**config.mk**
```make
export PLATFORM = asap7
export DESIGN_NAME = pmt_arbiter
export DESIGN_NICKNAME = d
export VERILOG_FILES = /design/src/rtl/pmt_pkg.sv /design/src/rtl/pmt_sync.sv /design/src/rtl/pmt_arbiter.sv
export SDC_FILE = /design/constraint.sdc
export NUM_CORES = 1
export LEC_CHECK = 0
export ABC_CLOCK_PERIOD_IN_PS = 1549
export BUFFER_PORTS_ARGS = -buffer_cell BUFx2_ASAP7_75t_R
export CAP_MARGIN = 0
export CORE_MARGIN = 2.5
export CORE_UTILIZATION = 50
export CORNER = WC
export DETAILED_ROUTE_END_ITERATION = 10
export PLACE_DENSITY = 0.68
export SYNTH_ARGS = -nofsm -noshare
export SYNTH_HDL_FRONTEND = slang
export SYNTH_SLANG_ARGS = --single-unit
```
**constraint.sdc**
```tcl
# times in ps, capacitances in fF
create_clock -name clk -period 1549 [get_ports clk]
set_clock_uncertainty 10 [all_clocks]
set_input_delay 309.8 -clock clk [delete_from_list [all_inputs] [get_ports clk]]
set_output_delay 309.8 -clock clk [all_outputs]
set_load 1 [all_outputs]
```
**src/rtl/pmt_pkg.sv**
```systemverilog
// Shared types and default constants for the permit arbiter.
// Holds the FSM state encoding and default parameter values.
package pmt_pkg;

    typedef enum logic [1:0] {
        ST_IDLE  = 2'd0,
        ST_GRANT = 2'd1,
        ST_GAP   = 2'd2
    } pmt_state_t;

    localparam int PMT_N_CH_DEF = 4;
    localparam int PMT_TO_W_DEF = 8;
    localparam int PMT_GAP_DEF  = 2;

endpackage

```
**src/rtl/pmt_sync.sv**
```systemverilog
// Fire-line synchronizer: two flops plus history flop, edge output.
// Ports: clk, rst (async low), i_async (raw fire), o_edge (either polarity).
module pmt_sync (
    input  logic clk,
    input  logic rst,
    input  logic i_async,
    output logic o_edge
);

    logic r_s1;
    logic r_s2;
    logic r_hist;

    always_ff @(posedge clk or negedge rst) begin
        if (!rst) begin
            r_s1   <= 1'b0;
            r_s2   <= 1'b0;
            r_hist <= 1'b0;
        end else begin
            r_s1   <= i_async;
            r_s2   <= r_s1;
            r_hist <= r_s2;
        end
    end

    assign o_edge = r_s2 ^ r_hist;

endmodule

```
**src/rtl/pmt_arbiter.sv**
```systemverilog
// Round-robin permit arbiter for click-controlled FIFO stages.
// Ports: clk, rst, en, req, fire, to_lim -> pmt, busy, grant_id, done, to_err, err_ch, spur_err.
module pmt_arbiter
    import pmt_pkg::*;
#(
    parameter int N_CH = PMT_N_CH_DEF,
    parameter int TO_W = PMT_TO_W_DEF,
    parameter int GAP  = PMT_GAP_DEF
) (
    input  logic                           clk,
    input  logic                           rst,
    input  logic                           en,
    input  logic [N_CH-1:0]                req,
    input  logic [N_CH-1:0]                fire,
    input  logic [TO_W-1:0]                to_lim,
    output logic [N_CH-1:0]                pmt,
    output logic                           busy,
    output logic [$clog2(N_CH)-1:0]        grant_id,
    output logic                           done,
    output logic                           to_err,
    output logic [$clog2(N_CH)-1:0]        err_ch,
    output logic                           spur_err
);

    localparam int IW = $clog2(N_CH);
    localparam int GW = (GAP > 1) ? $clog2(GAP) : 1;

    logic [N_CH-1:0] w_edge;

    for (genvar g = 0; g < N_CH; g++) begin : g_sync
        pmt_sync u_sync (
            .clk     (clk),
            .rst     (rst),
            .i_async (fire[g]),
            .o_edge  (w_edge[g])
        );
    end

    pmt_state_t      r_state, w_state_nxt;
    logic [N_CH-1:0] r_pmt, w_pmt_nxt;
    logic            r_busy, w_busy_nxt;
    logic [IW-1:0]   r_gid, w_gid_nxt;
    logic [IW-1:0]   r_rr, w_rr_nxt;
    logic            r_done, w_done_nxt;
    logic            r_to_err, w_to_err_nxt;
    logic [IW-1:0]   r_err_ch, w_err_ch_nxt;
    logic            r_spur, w_spur_nxt;
    logic [TO_W-1:0] r_tcnt, w_tcnt_nxt;
    logic [GW-1:0]   r_gcnt, w_gcnt_nxt;

    logic            w_any;
    logic [IW-1:0]   w_win;
    logic [IW-1:0]   w_idx;
    logic            w_spur_hit;
    logic            w_gnt_edge;
    logic            w_tmo;
    logic [TO_W:0]   w_tnext;

    // Downward scan so the last hit is the first requester at or above r_rr.
    always_comb begin
        w_any = 1'b0;
        w_win = r_rr;
        w_idx = '0;
        for (int i = N_CH - 1; i >= 0; i--) begin
            w_idx = IW'((int'(r_rr) + i) % N_CH);
            if (req[w_idx]) begin
                w_any = 1'b1;
                w_win = w_idx;
            end
        end
    end

    // Any edge except the live grantee's own is spurious.
    always_comb begin
        w_spur_hit = 1'b0;
        for (int k = 0; k < N_CH; k++) begin
            if (w_edge[k] &&
                !(r_state == ST_GRANT && r_gid == IW'(k)))
                w_spur_hit = 1'b1;
        end
    end

    assign w_gnt_edge = w_edge[r_gid];
    assign w_tnext    = {1'b0, r_tcnt} + 1'b1;
    assign w_tmo      = (to_lim != '0) &&
                        (w_tnext >= {1'b0, to_lim});

    always_comb begin
        w_state_nxt  = r_state;
        w_pmt_nxt    = r_pmt;
        w_busy_nxt   = r_busy;
        w_gid_nxt    = r_gid;
        w_rr_nxt     = r_rr;
        w_done_nxt   = 1'b0;
        w_to_err_nxt = r_to_err;
        w_err_ch_nxt = r_err_ch;
        w_spur_nxt   = r_spur | w_spur_hit;
        w_tcnt_nxt   = r_tcnt;
        w_gcnt_nxt   = r_gcnt;
        unique case (r_state)
            ST_IDLE: begin
                w_busy_nxt = 1'b0;
                if (en && w_any) begin
                    w_state_nxt       = ST_GRANT;
                    w_pmt_nxt         = '0;
                    w_pmt_nxt[w_win]  = 1'b1;
                    w_gid_nxt         = w_win;
                    w_busy_nxt        = 1'b1;
                    w_tcnt_nxt        = '0;
                    w_rr_nxt = (w_win == IW'(N_CH - 1)) ?
                               '0 : w_win + 1'b1;
                end
            end
            ST_GRANT: begin
                // Fire is tested first so it wins a tie with timeout.
                if (w_gnt_edge) begin
                    w_state_nxt = ST_GAP;
                    w_pmt_nxt   = '0;
                    w_done_nxt  = 1'b1;
                    w_gcnt_nxt  = '0;
                end else if (w_tmo) begin
                    w_state_nxt  = ST_GAP;
                    w_pmt_nxt    = '0;
                    w_to_err_nxt = 1'b1;
                    w_err_ch_nxt = r_gid;
                    w_gcnt_nxt   = '0;
                end else begin
                    w_tcnt_nxt = r_tcnt + 1'b1;
                end
            end
            ST_GAP: begin
                if (r_gcnt == GW'(GAP - 1)) begin
                    w_state_nxt = ST_IDLE;
                    w_busy_nxt  = 1'b0;
                end else begin
                    w_gcnt_nxt = r_gcnt + 1'b1;
                end
            end
            default: begin
                w_state_nxt = ST_IDLE;
                w_pmt_nxt   = '0;
                w_busy_nxt  = 1'b0;
            end
        endcase
    end

    always_ff @(posedge clk or negedge rst) begin
        if (!rst) begin
            r_state  <= ST_IDLE;
            r_pmt    <= '0;
            r_busy   <= 1'b0;
            r_gid    <= '0;
            r_rr     <= '0;
            r_done   <= 1'b0;
            r_to_err <= 1'b0;
            r_err_ch <= '0;
            r_spur   <= 1'b0;
            r_tcnt   <= '0;
            r_gcnt   <= '0;
        end else begin
            r_state  <= w_state_nxt;
            r_pmt    <= w_pmt_nxt;
            r_busy   <= w_busy_nxt;
            r_gid    <= w_gid_nxt;
            r_rr     <= w_rr_nxt;
            r_done   <= w_done_nxt;
            r_to_err <= w_to_err_nxt;
            r_err_ch <= w_err_ch_nxt;
            r_spur   <= w_spur_nxt;
            r_tcnt   <= w_tcnt_nxt;
            r_gcnt   <= w_gcnt_nxt;
        end
    end

    assign pmt      = r_pmt;
    assign busy     = r_busy;
    assign grant_id = r_gid;
    assign done     = r_done;
    assign to_err   = r_to_err;
    assign err_ch   = r_err_ch;
    assign spur_err = r_spur;

endmodule

```
==> reports/results.md, run 1 <==
## Yosys
* **library cells used by synthesis** 40
* **main flop type after synthesis** DFFASRHQNx1_ASAP7_75t_R
* **total of flip-flops plus latches after synthesis** 37
* **cells after synthesis** 240
* **Yosys warnings** 1
* **area of the mapped netlist** 33.96 µm²
* **ys async rst share** 1.000
* **Post-Syn Area per Cell** 0.1415 µm²
* **register area share after synthesis** 0.4131

## Pwr
* **IR Drop Worst-Case VDD** 0.6809 mV
* **combinational group share of total power** 0.463
* **sw power** 0.00003412 W
* **clock network power share** 0.148
* **Leak Pwr** 354.3 nW
* **proportion of power drawn by flip-flops and latches** 0.389
* **internal power contribution** 0.00005002 W
* **switching power as a share of total power** 0.4038
* **P per Cell Area** 2164 nW/µm²

## Route
* **DR iter-0 viols** 57
* **antenna-violating nets left** 0
* **detailed-routed wire length on M4** 47 µm
* **number of vias after detailed routing** 2359
* **number of remaining DRC errors** 0
* **M2 wire length** 243 µm
* **amount of wire on M3 after detailed routing** 293 µm
* **mean routed wirelength per cell** 1.718 µm
* **final WL** 622 µm
* **number of iterations in the first detailed-routing pass** 3
* **Vias/cell** 6.517

## Timing
* **time the final worst path needs with I/O delays and setup** 685.1 ps
* **achievable clock frequency** 1460 MHz
* **setup TNS** 0 ps
* **Tcrit/Tclk final** 0.4423
* **number of slew-limit violations in the final report** 0
* **Worst Tran Pin Value** 243.1 ps
* **max-slew headroom at the worst pin** 0.2405
* **final hold viol count** 0
* **endpoints failing setup** 0
* **unrepaired setup endpoints after global routing** false

## GRT
* **final global-route overflow total** 0
* **wire length of the first global-routing pass** 1.019 mm
* **vias in the first global route** 2221
* **GRT Total Usage** 0.04290
* **pin count of the biggest net entering global routing** 38

## Floorplan
* **core area** 63.85 µm²
* **initial core utilization** 0.5319
* **I/O pin total** 31
* **area of the die** 175.3 µm²
* **Die X-Extent** 13.24 µm
* **height of the chip** 13.24 µm
* **standard-cell rows** 29

## Setup path
* **worst stage delay on the critical path** 67 ps
* **standard cell with the maximum stage delay on the critical path** OA21x2_ASAP7_75t_R
* **worst reg2reg path depth** 7
* **critical path class** in2reg
* **CP Data Arrival Time** 717 ps
* **critical path, cell by cell** BUFx2, OA211x2, AOI211x1, AND5x1, AND5x1, OA21x2, NOR3x2, OAI22x1
* **critical path required time** 1581 ps
* **most used cell along the critical path** AND5x1_ASAP7_75t_R
* **top fanout value on the critical path** 11
* **sort of element at the start of the critical path** input port
* **endpoint class of the critical path** register

## Clock network
* **cts repair resizes** 0
* **clock-pin slew on the worst setup and hold paths** 53 ps
* **clk root buf** BUFx2_ASAP7_75t_R
* **number of hold-repair buffers added at the cts stage** 0
* **CTS tree** built
* **# H-tree levels** 2
* **TritonCTS sink count** 37
* **Longest Clk Path Bufs** 2
* **clock insertion delay at the later pin of the skew report** 79 ps
* **buffer count from post-CTS setup fixing** 0
* **CTS Buf Count** 5

## Run status
* **outcome** completed

## Finish
* **area of the multi-input gates** 16.97 µm²
* **fill cell instance count of the final layout** 362
* **# nets final** 322
* **Syn-to-layout area delta** 14.98%
* **share of final-layout standard cells stronger than drive strength 1** 0.3125
* **Inserted Diodes** 0
* **register area** 14.03 µm²
* **finished layout cell area** 39.05 µm²

## Placement
* **final weighted congestion of routability-driven global placement** 0.5443
* **placed standard-cell area** 38.33 µm²
* **HPWL reported at the end of detailed placement** 482.8 µm
* **port buffer count** 30

## Hold path
* **type of the most critical hold path** reg2reg
* **number of cells on the worst hold path** 1

## Flow run
* **Max Cap Viol** 0

-- layout by cell type, fill, tap and decap left out, types with 2 or more instances in the layout --
master                   count
OAI22x1_ASAP7_75t_R          4
OA21x2_ASAP7_75t_R           8
OR3x1_ASAP7_75t_R           13
OAI21x1_ASAP7_75t_R         11
NAND2x1_ASAP7_75t_R         10
AO32x1_ASAP7_75t_R           3
AND5x1_ASAP7_75t_R           2
AND3x1_ASAP7_75t_R           3
AND2x2_ASAP7_75t_R          11
BUFx2_ASAP7_75t_R           35
AO221x1_ASAP7_75t_R          2
OR4x1_ASAP7_75t_R            8
AO22x1_ASAP7_75t_R           3
AOI211x1_ASAP7_75t_R         3
OR2x2_ASAP7_75t_R            7
DFFASRHQNx1_ASAP7_75t_R     37
INVx3_ASAP7_75t_R            2
OA211x2_ASAP7_75t_R          9
OA31x2_ASAP7_75t_R           4
TIEHIx1_ASAP7_75t_R         37
MAJx2_ASAP7_75t_R            2
INVx1_ASAP7_75t_R           42
AOI21x1_ASAP7_75t_R          3
AND4x1_ASAP7_75t_R           2
XNOR2x2_ASAP7_75t_R          6
NOR2x1_ASAP7_75t_R          13
AO21x1_ASAP7_75t_R          10
OR4x2_ASAP7_75t_R            3
-- critical path: cells and delay by family --
family                 cells  cell delay (ps)
AO/OA/AOI/OAI              4              182
buffers and inverters      1               39
AND/OR/NAND/NOR            3              183
-- power groups by stage --
stage | Combinational (W) | Sequential [W] | Clock [W]
6_report | 0.0000391 | 0.0000329 | 0.0000125
5_1_grt | 0.0000417 | 0.0000335 | 0.0000134
4_1_cts | 0.0000395 | 0.0000329 | 0.0000127
3_5_place_dp | 0.0000393 | 0.0000335 | 0
3_3_place_gp | 0.0000392 | 0.0000335 | 0
2_1_floorplan | 0.0000342 | 0.0000311 | 0
-- cell type report --
type / count / area share
multi-input combinational: 150 / 0.4347
sequential: 37 / 0.3592
timing repair buffer: 30 / 0.05601
inverter: 42 / 0.04705
tap: 58 / 0.04332
tie: 37 / 0.04145
clock buffer: 6 / 0.01456
clock inverter: 2 / 0.003734
-- registers in the layout, indices dropped and copies added, names as in the netlist, 2 cells and up --
signal,cells
r_tcnt,8
grant_id,2
g_sync.u_sync.r_hist,4
pmt,4
g_sync.u_sync.r_s1,4
r_rr,2
g_sync.u_sync.r_s2,4
r_state,2
err_ch,2
-- path summary, 6_finish.rpt --
kind	from	end	slack [ps]
setup / recovery	to_lim[6]	r_tcnt[6]$_DFFE_PN0P_	864
hold / removal	g_sync[3].u_sync.r_s1$_DFF_PN0_	g_sync[3].u_sync.r_s2$_DFF_PN0_	53
setup reg to reg	r_tcnt[0]$_DFFE_PN0P_	r_tcnt[6]$_DFFE_PN0P_	876
hold reg to reg	g_sync[3].u_sync.r_s1$_DFF_PN0_	g_sync[3].u_sync.r_s2$_DFF_PN0_	53
max in group asynchronous	rst	r_tcnt[2]$_DFFE_PN0P_	1213
min in group asynchronous	rst	g_sync[2].u_sync.r_hist$_DFF_PN0_	261
-- cells in the mapped netlist (all sizes together), types with 4 or more instances --
library cell | n | area share
DFFASRHQN | 37 | 0.41
OR3 | 13 | 0.033
AND2 | 11 | 0.028
OA31 | 4 | 0.026
OAI22 | 4 | 0.017
INV | 42 | 0.054
OAI21 | 11 | 0.038
OR4 | 11 | 0.034
BUF | 10 | 0.032
OA21 | 8 | 0.024
AO21 | 10 | 0.026
NAND2 | 10 | 0.026
NOR2 | 13 | 0.033
XNOR2 | 7 | 0.033
OA211 | 9 | 0.031
OR2 | 7 | 0.018
AO22 | 4 | 0.016
-- metrics by stage --
stage | total power (W) | hold WS (ps) | std cells | utilization | setup WS, ps
final | 0.00008450 | 53.30 | 362 | 0.6116 | 863.9
after detailed placement | 0.00007281 | 58.51 | 354 | 0.6004 | 781.6
after floorplan | 0.00006528 | 57.23 | 276 | - | 789.2
after global placement | 0.00007269 | 57.24 | 354 | 0.6004 | 784.7
after CTS | 0.00008512 | 55.63 | 362 | 0.6116 | 867.8
after global routing | 0.00008864 | 59.72 | 362 | 0.6116 | 855.4
-- metal layers --
layer | up-vias | track usage | share of wire
M7 | - | 0 | 0
M6 | 0 | 0 | 0
M5 | 0 | 0.01930 | 0.059
M4 | 25 | 0.01605 | 0.076
M3 | 98 | 0.08208 | 0.47
M2 | 1319 | 0.09206 | 0.39
M1 | 917 | - | -
-- cells by family (layout without fill, tap and decap cells) --
family                     count (synthesis)  in the layout  share of synthesized area
buffers and inverters                     52             80                    0.08587
xor gates and xnor gates                   8              8                    0.03821
DFF                                       37             37                     0.4131
AOI/OAI and AO/OA                         65             65                     0.2443
and+or+nand+nor                           75             75                     0.2095
other                                      1             37                   0.001288
adders and majority gates                  2              2                   0.007729
Power figures use the tool's default switching activity.
==> run 2: changes to the inputs <==
ABC_CLOCK_PERIOD_IN_PS = 637   (was 1549)
clock period = 637 ps   (was 1549 ps; I/O delays follow)
==> reports/results.md, run 2 (synthesized netlist as in run 1, its figures left out) <==
## GRT
* **pin count of the biggest net entering global routing** 38, unchanged
* **GRT Total Usage** 0.04567, +0.002772
* **final global-route overflow total** 0, unchanged
* **wire length of the first global-routing pass** 1.074 mm, +5.4%
* **vias in the first global route** 2251, +1.4%

## Setup path
* **sort of element at the start of the critical path** register
* **critical path class** reg2reg
* **WP buf/inv** 0, -1
* **endpoint class of the critical path** register
* **critical path startpoint** r_tcnt[0]$_DFFE_PN0P_
* **reg-to-reg startpoint** r_tcnt[0]$_DFFE_PN0P_
* **cell class contributing the biggest share of worst-path delay** simple AND/OR/NAND/NOR gates
* **worst reg2reg setup slack** 45 ps, -831 ps
* **standard cell with the maximum stage delay on the critical path** DFFASRHQNx1_ASAP7_75t_R
* **critical path, cell by cell** OR5x1, OA211x2, AOI221x1, AND5x1, OA21x2, NOR3x2, OAI22x1
* **CP Data Arrival Time** 628 ps, -90 ps
* **top fanout value on the critical path** 11, unchanged
* **worst stage delay on the critical path** 122 ps, +54 ps
* **critical path required time** 673 ps, -908 ps

## Finish
* **register area** 14.03 µm², unchanged
* **number of flip-flops in the largest register** 8, unchanged
* **# nets final** 329, +2.2%
* **area of the multi-input gates** 16.99 µm², about the same
* **Inserted Diodes** 0, unchanged
* **register name with the most flops** r_tcnt
* **most frequent cells in the layout** 42 x INVx1_ASAP7_75t_R, 42 x BUFx2_ASAP7_75t_R, 37 x DFFASRHQNx1_ASAP7_75t_R, 37 x TIEHIx1_ASAP7_75t_R
* **fill cell instance count of the final layout** 388, +7.2%
* **finished layout cell area** 39.72 µm², +1.7%
* **Finished Core Util** 0.6221, +0.01050
* **share of final-layout standard cells stronger than drive strength 1** 0.3312, +0.01869
* **Syn-to-layout area delta** 16.96%
* **final instance count without filler cells** 369, +1.9%

## Hold path
* **Worst Min Path Start** fire[1]
* **type of the most critical hold path** in2reg

## Clock network
* **CTS Buf Count** 5, unchanged
* **clk root buf** BUFx2_ASAP7_75t_R
* **cts repair resizes** 0, unchanged
* **buffer count from post-CTS setup fixing** 0, unchanged
* **clock insertion delay at the later pin of the skew report** 80 ps, about the same
* **TritonCTS sink count** 37, unchanged
* **clock-pin slew on the worst setup and hold paths** 56 ps, +2 ps
* **CTS tree** built
* **number of hold-repair buffers added at the cts stage** 0, unchanged
* **# H-tree levels** 2, unchanged
* **Longest Clk Path Bufs** 2, unchanged

## Floorplan
* **initial core utilization** 0.5319, unchanged
* **I/O pin total** 31, unchanged
* **standard-cell rows** 29, unchanged
* **Die X-Extent** 13.24 µm, unchanged
* **core area** 63.85 µm², unchanged
* **height of the chip** 13.24 µm, unchanged
* **area of the die** 175.3 µm², unchanged

## Placement
* **placed standard-cell area** 38.84 µm², +1.3%
* **number of placed instances with taps included** 361, +2.0%
* **HPWL reported at the end of detailed placement** 515.8 µm, +6.8%
* **final weighted congestion of routability-driven global placement** 0.5294, -2.7%
* **port buffer count** 30, unchanged

## Timing
* **setup TNS** 0 ps, unchanged
* **Worst Tran Pin Value** 249.0 ps, +5.938 ps
* **number of slew-limit violations in the final report** 0, unchanged
* **time the final worst path needs with I/O delays and setup** 591.7 ps
* **unrepaired setup endpoints after global routing** false
* **endpoints failing setup** 0, unchanged
* **final hold viol count** 0, unchanged
* **max-slew headroom at the worst pin** 0.2219, -0.01856
* **Tcrit/Tclk final** 0.9288
* **achievable clock frequency** 1690 MHz

## Route
* **detailed-routed wire length on M4** 51 µm, +8.5%
* **number of remaining DRC errors** 0, unchanged
* **number of vias after detailed routing** 2442, +3.5%
* **antenna-violating nets left** 0, unchanged
* **final WL** 653 µm, +5.0%
* **Vias/cell** 6.618, +1.6%
* **amount of wire on M3 after detailed routing** 322 µm, +9.9%
* **DR iter-0 viols** 68, +19%
* **mean routed wirelength per cell** 1.770 µm, +3.0%
* **M2 wire length** 246 µm, +1.2%
* **number of iterations in the first detailed-routing pass** 2, -1

## Pwr
* **Design Power** 0.0002119 W, +150%
* **Leak Pwr** 368.9 nW, +4.1%
* **P per Cell Area** 5336 nW/µm², +150%
* **IR Drop Worst-Case VDD** 1.546 mV, +130%

## Run status
* **outcome** completed

## Flow run
* **Max Cap Viol** 0, unchanged

[run 2: cell count changes in the layout (fill, tap and decap cells not counted)]
cell / before / now
BUFx2_ASAP7_75t_R: 35 / 42
INVx3_ASAP7_75t_R: 2 / 0
AND4x1_ASAP7_75t_R: 2 / 1
AND4x2_ASAP7_75t_R: 1 / 2
BUFx10_ASAP7_75t_R: 1 / 2
INVx4_ASAP7_75t_R: 0 / 1
[run 2: where the power goes]
| part | internal, W | switching (W) | leakage (nW) |
|---|---|---|---|
| sequential | 0.0000639 | 0.0000137 | 85.3 |
| combinational | 0.0000463 | 0.0000526 | 269 |
| clock | 0.0000172 | 0.0000179 | 14.6 |
| total | 0.000127 | 0.0000842 | 369 |
[run 2: path summary, 6_finish.rpt]
| path | endpoint | cells after the start |
|---|---|---|
| hold / removal | g_sync[1].u_sync.r_s1$_DFF_PN0_ | 1 |
| max in group asynchronous | to_err$_DFFE_PN0P_ | 1 |
| min in group asynchronous | r_rr[0]$_DFFE_PN0P_ | 1 |
| hold reg to reg | g_sync[3].u_sync.r_s2$_DFF_PN0_ | 1 |
| setup / recovery | r_tcnt[6]$_DFFE_PN0P_ | 7 |
| setup reg to reg | r_tcnt[6]$_DFFE_PN0P_ | 7 |
[run 2: metrics by stage]
stage	hold slack [ps]	worst slack, ps
6_report	27.31	45.35
5_1_grt	17.94	29.56
4_1_cts	25.85	12.23
3_5_place_dp	59.69	20.48
3_3_place_gp	57.71	31.62
2_1_floorplan	57.23	59.60
[run 2: cell type report]
cell class / instances / area share
flip-flops and latches: 37 / 0.3532
multi-input cells: 150 / 0.4277
inverters: 42 / 0.04626
tie cells: 37 / 0.04075
well taps: 58 / 0.04258
clock inverters: 1 / 0.002203
clock buffers: 7 / 0.01946
repair buffers: 37 / 0.06791
[run 2: worst reg2reg max path: stages (launching register included)]
cell                     delay [ps]
DFFASRHQNx1_ASAP7_75t_R         122
OR5x1_ASAP7_75t_R               115
OA211x2_ASAP7_75t_R              67
AOI221x1_ASAP7_75t_R             27
AND5x1_ASAP7_75t_R               66
OA21x2_ASAP7_75t_R               68
NOR3x2_ASAP7_75t_R               56
OAI22x1_ASAP7_75t_R              29
[run 2: routing by layer]
layer,global-route usage,part of all wire,vias to the layer above
M2,0.09667,0.38,1367
M6,0,0,0
M1,-,-,932
M4,0.01650,0.078,38
M3,0.09053,0.49,105
M5,0.01839,0.049,0
M7,0,0,-
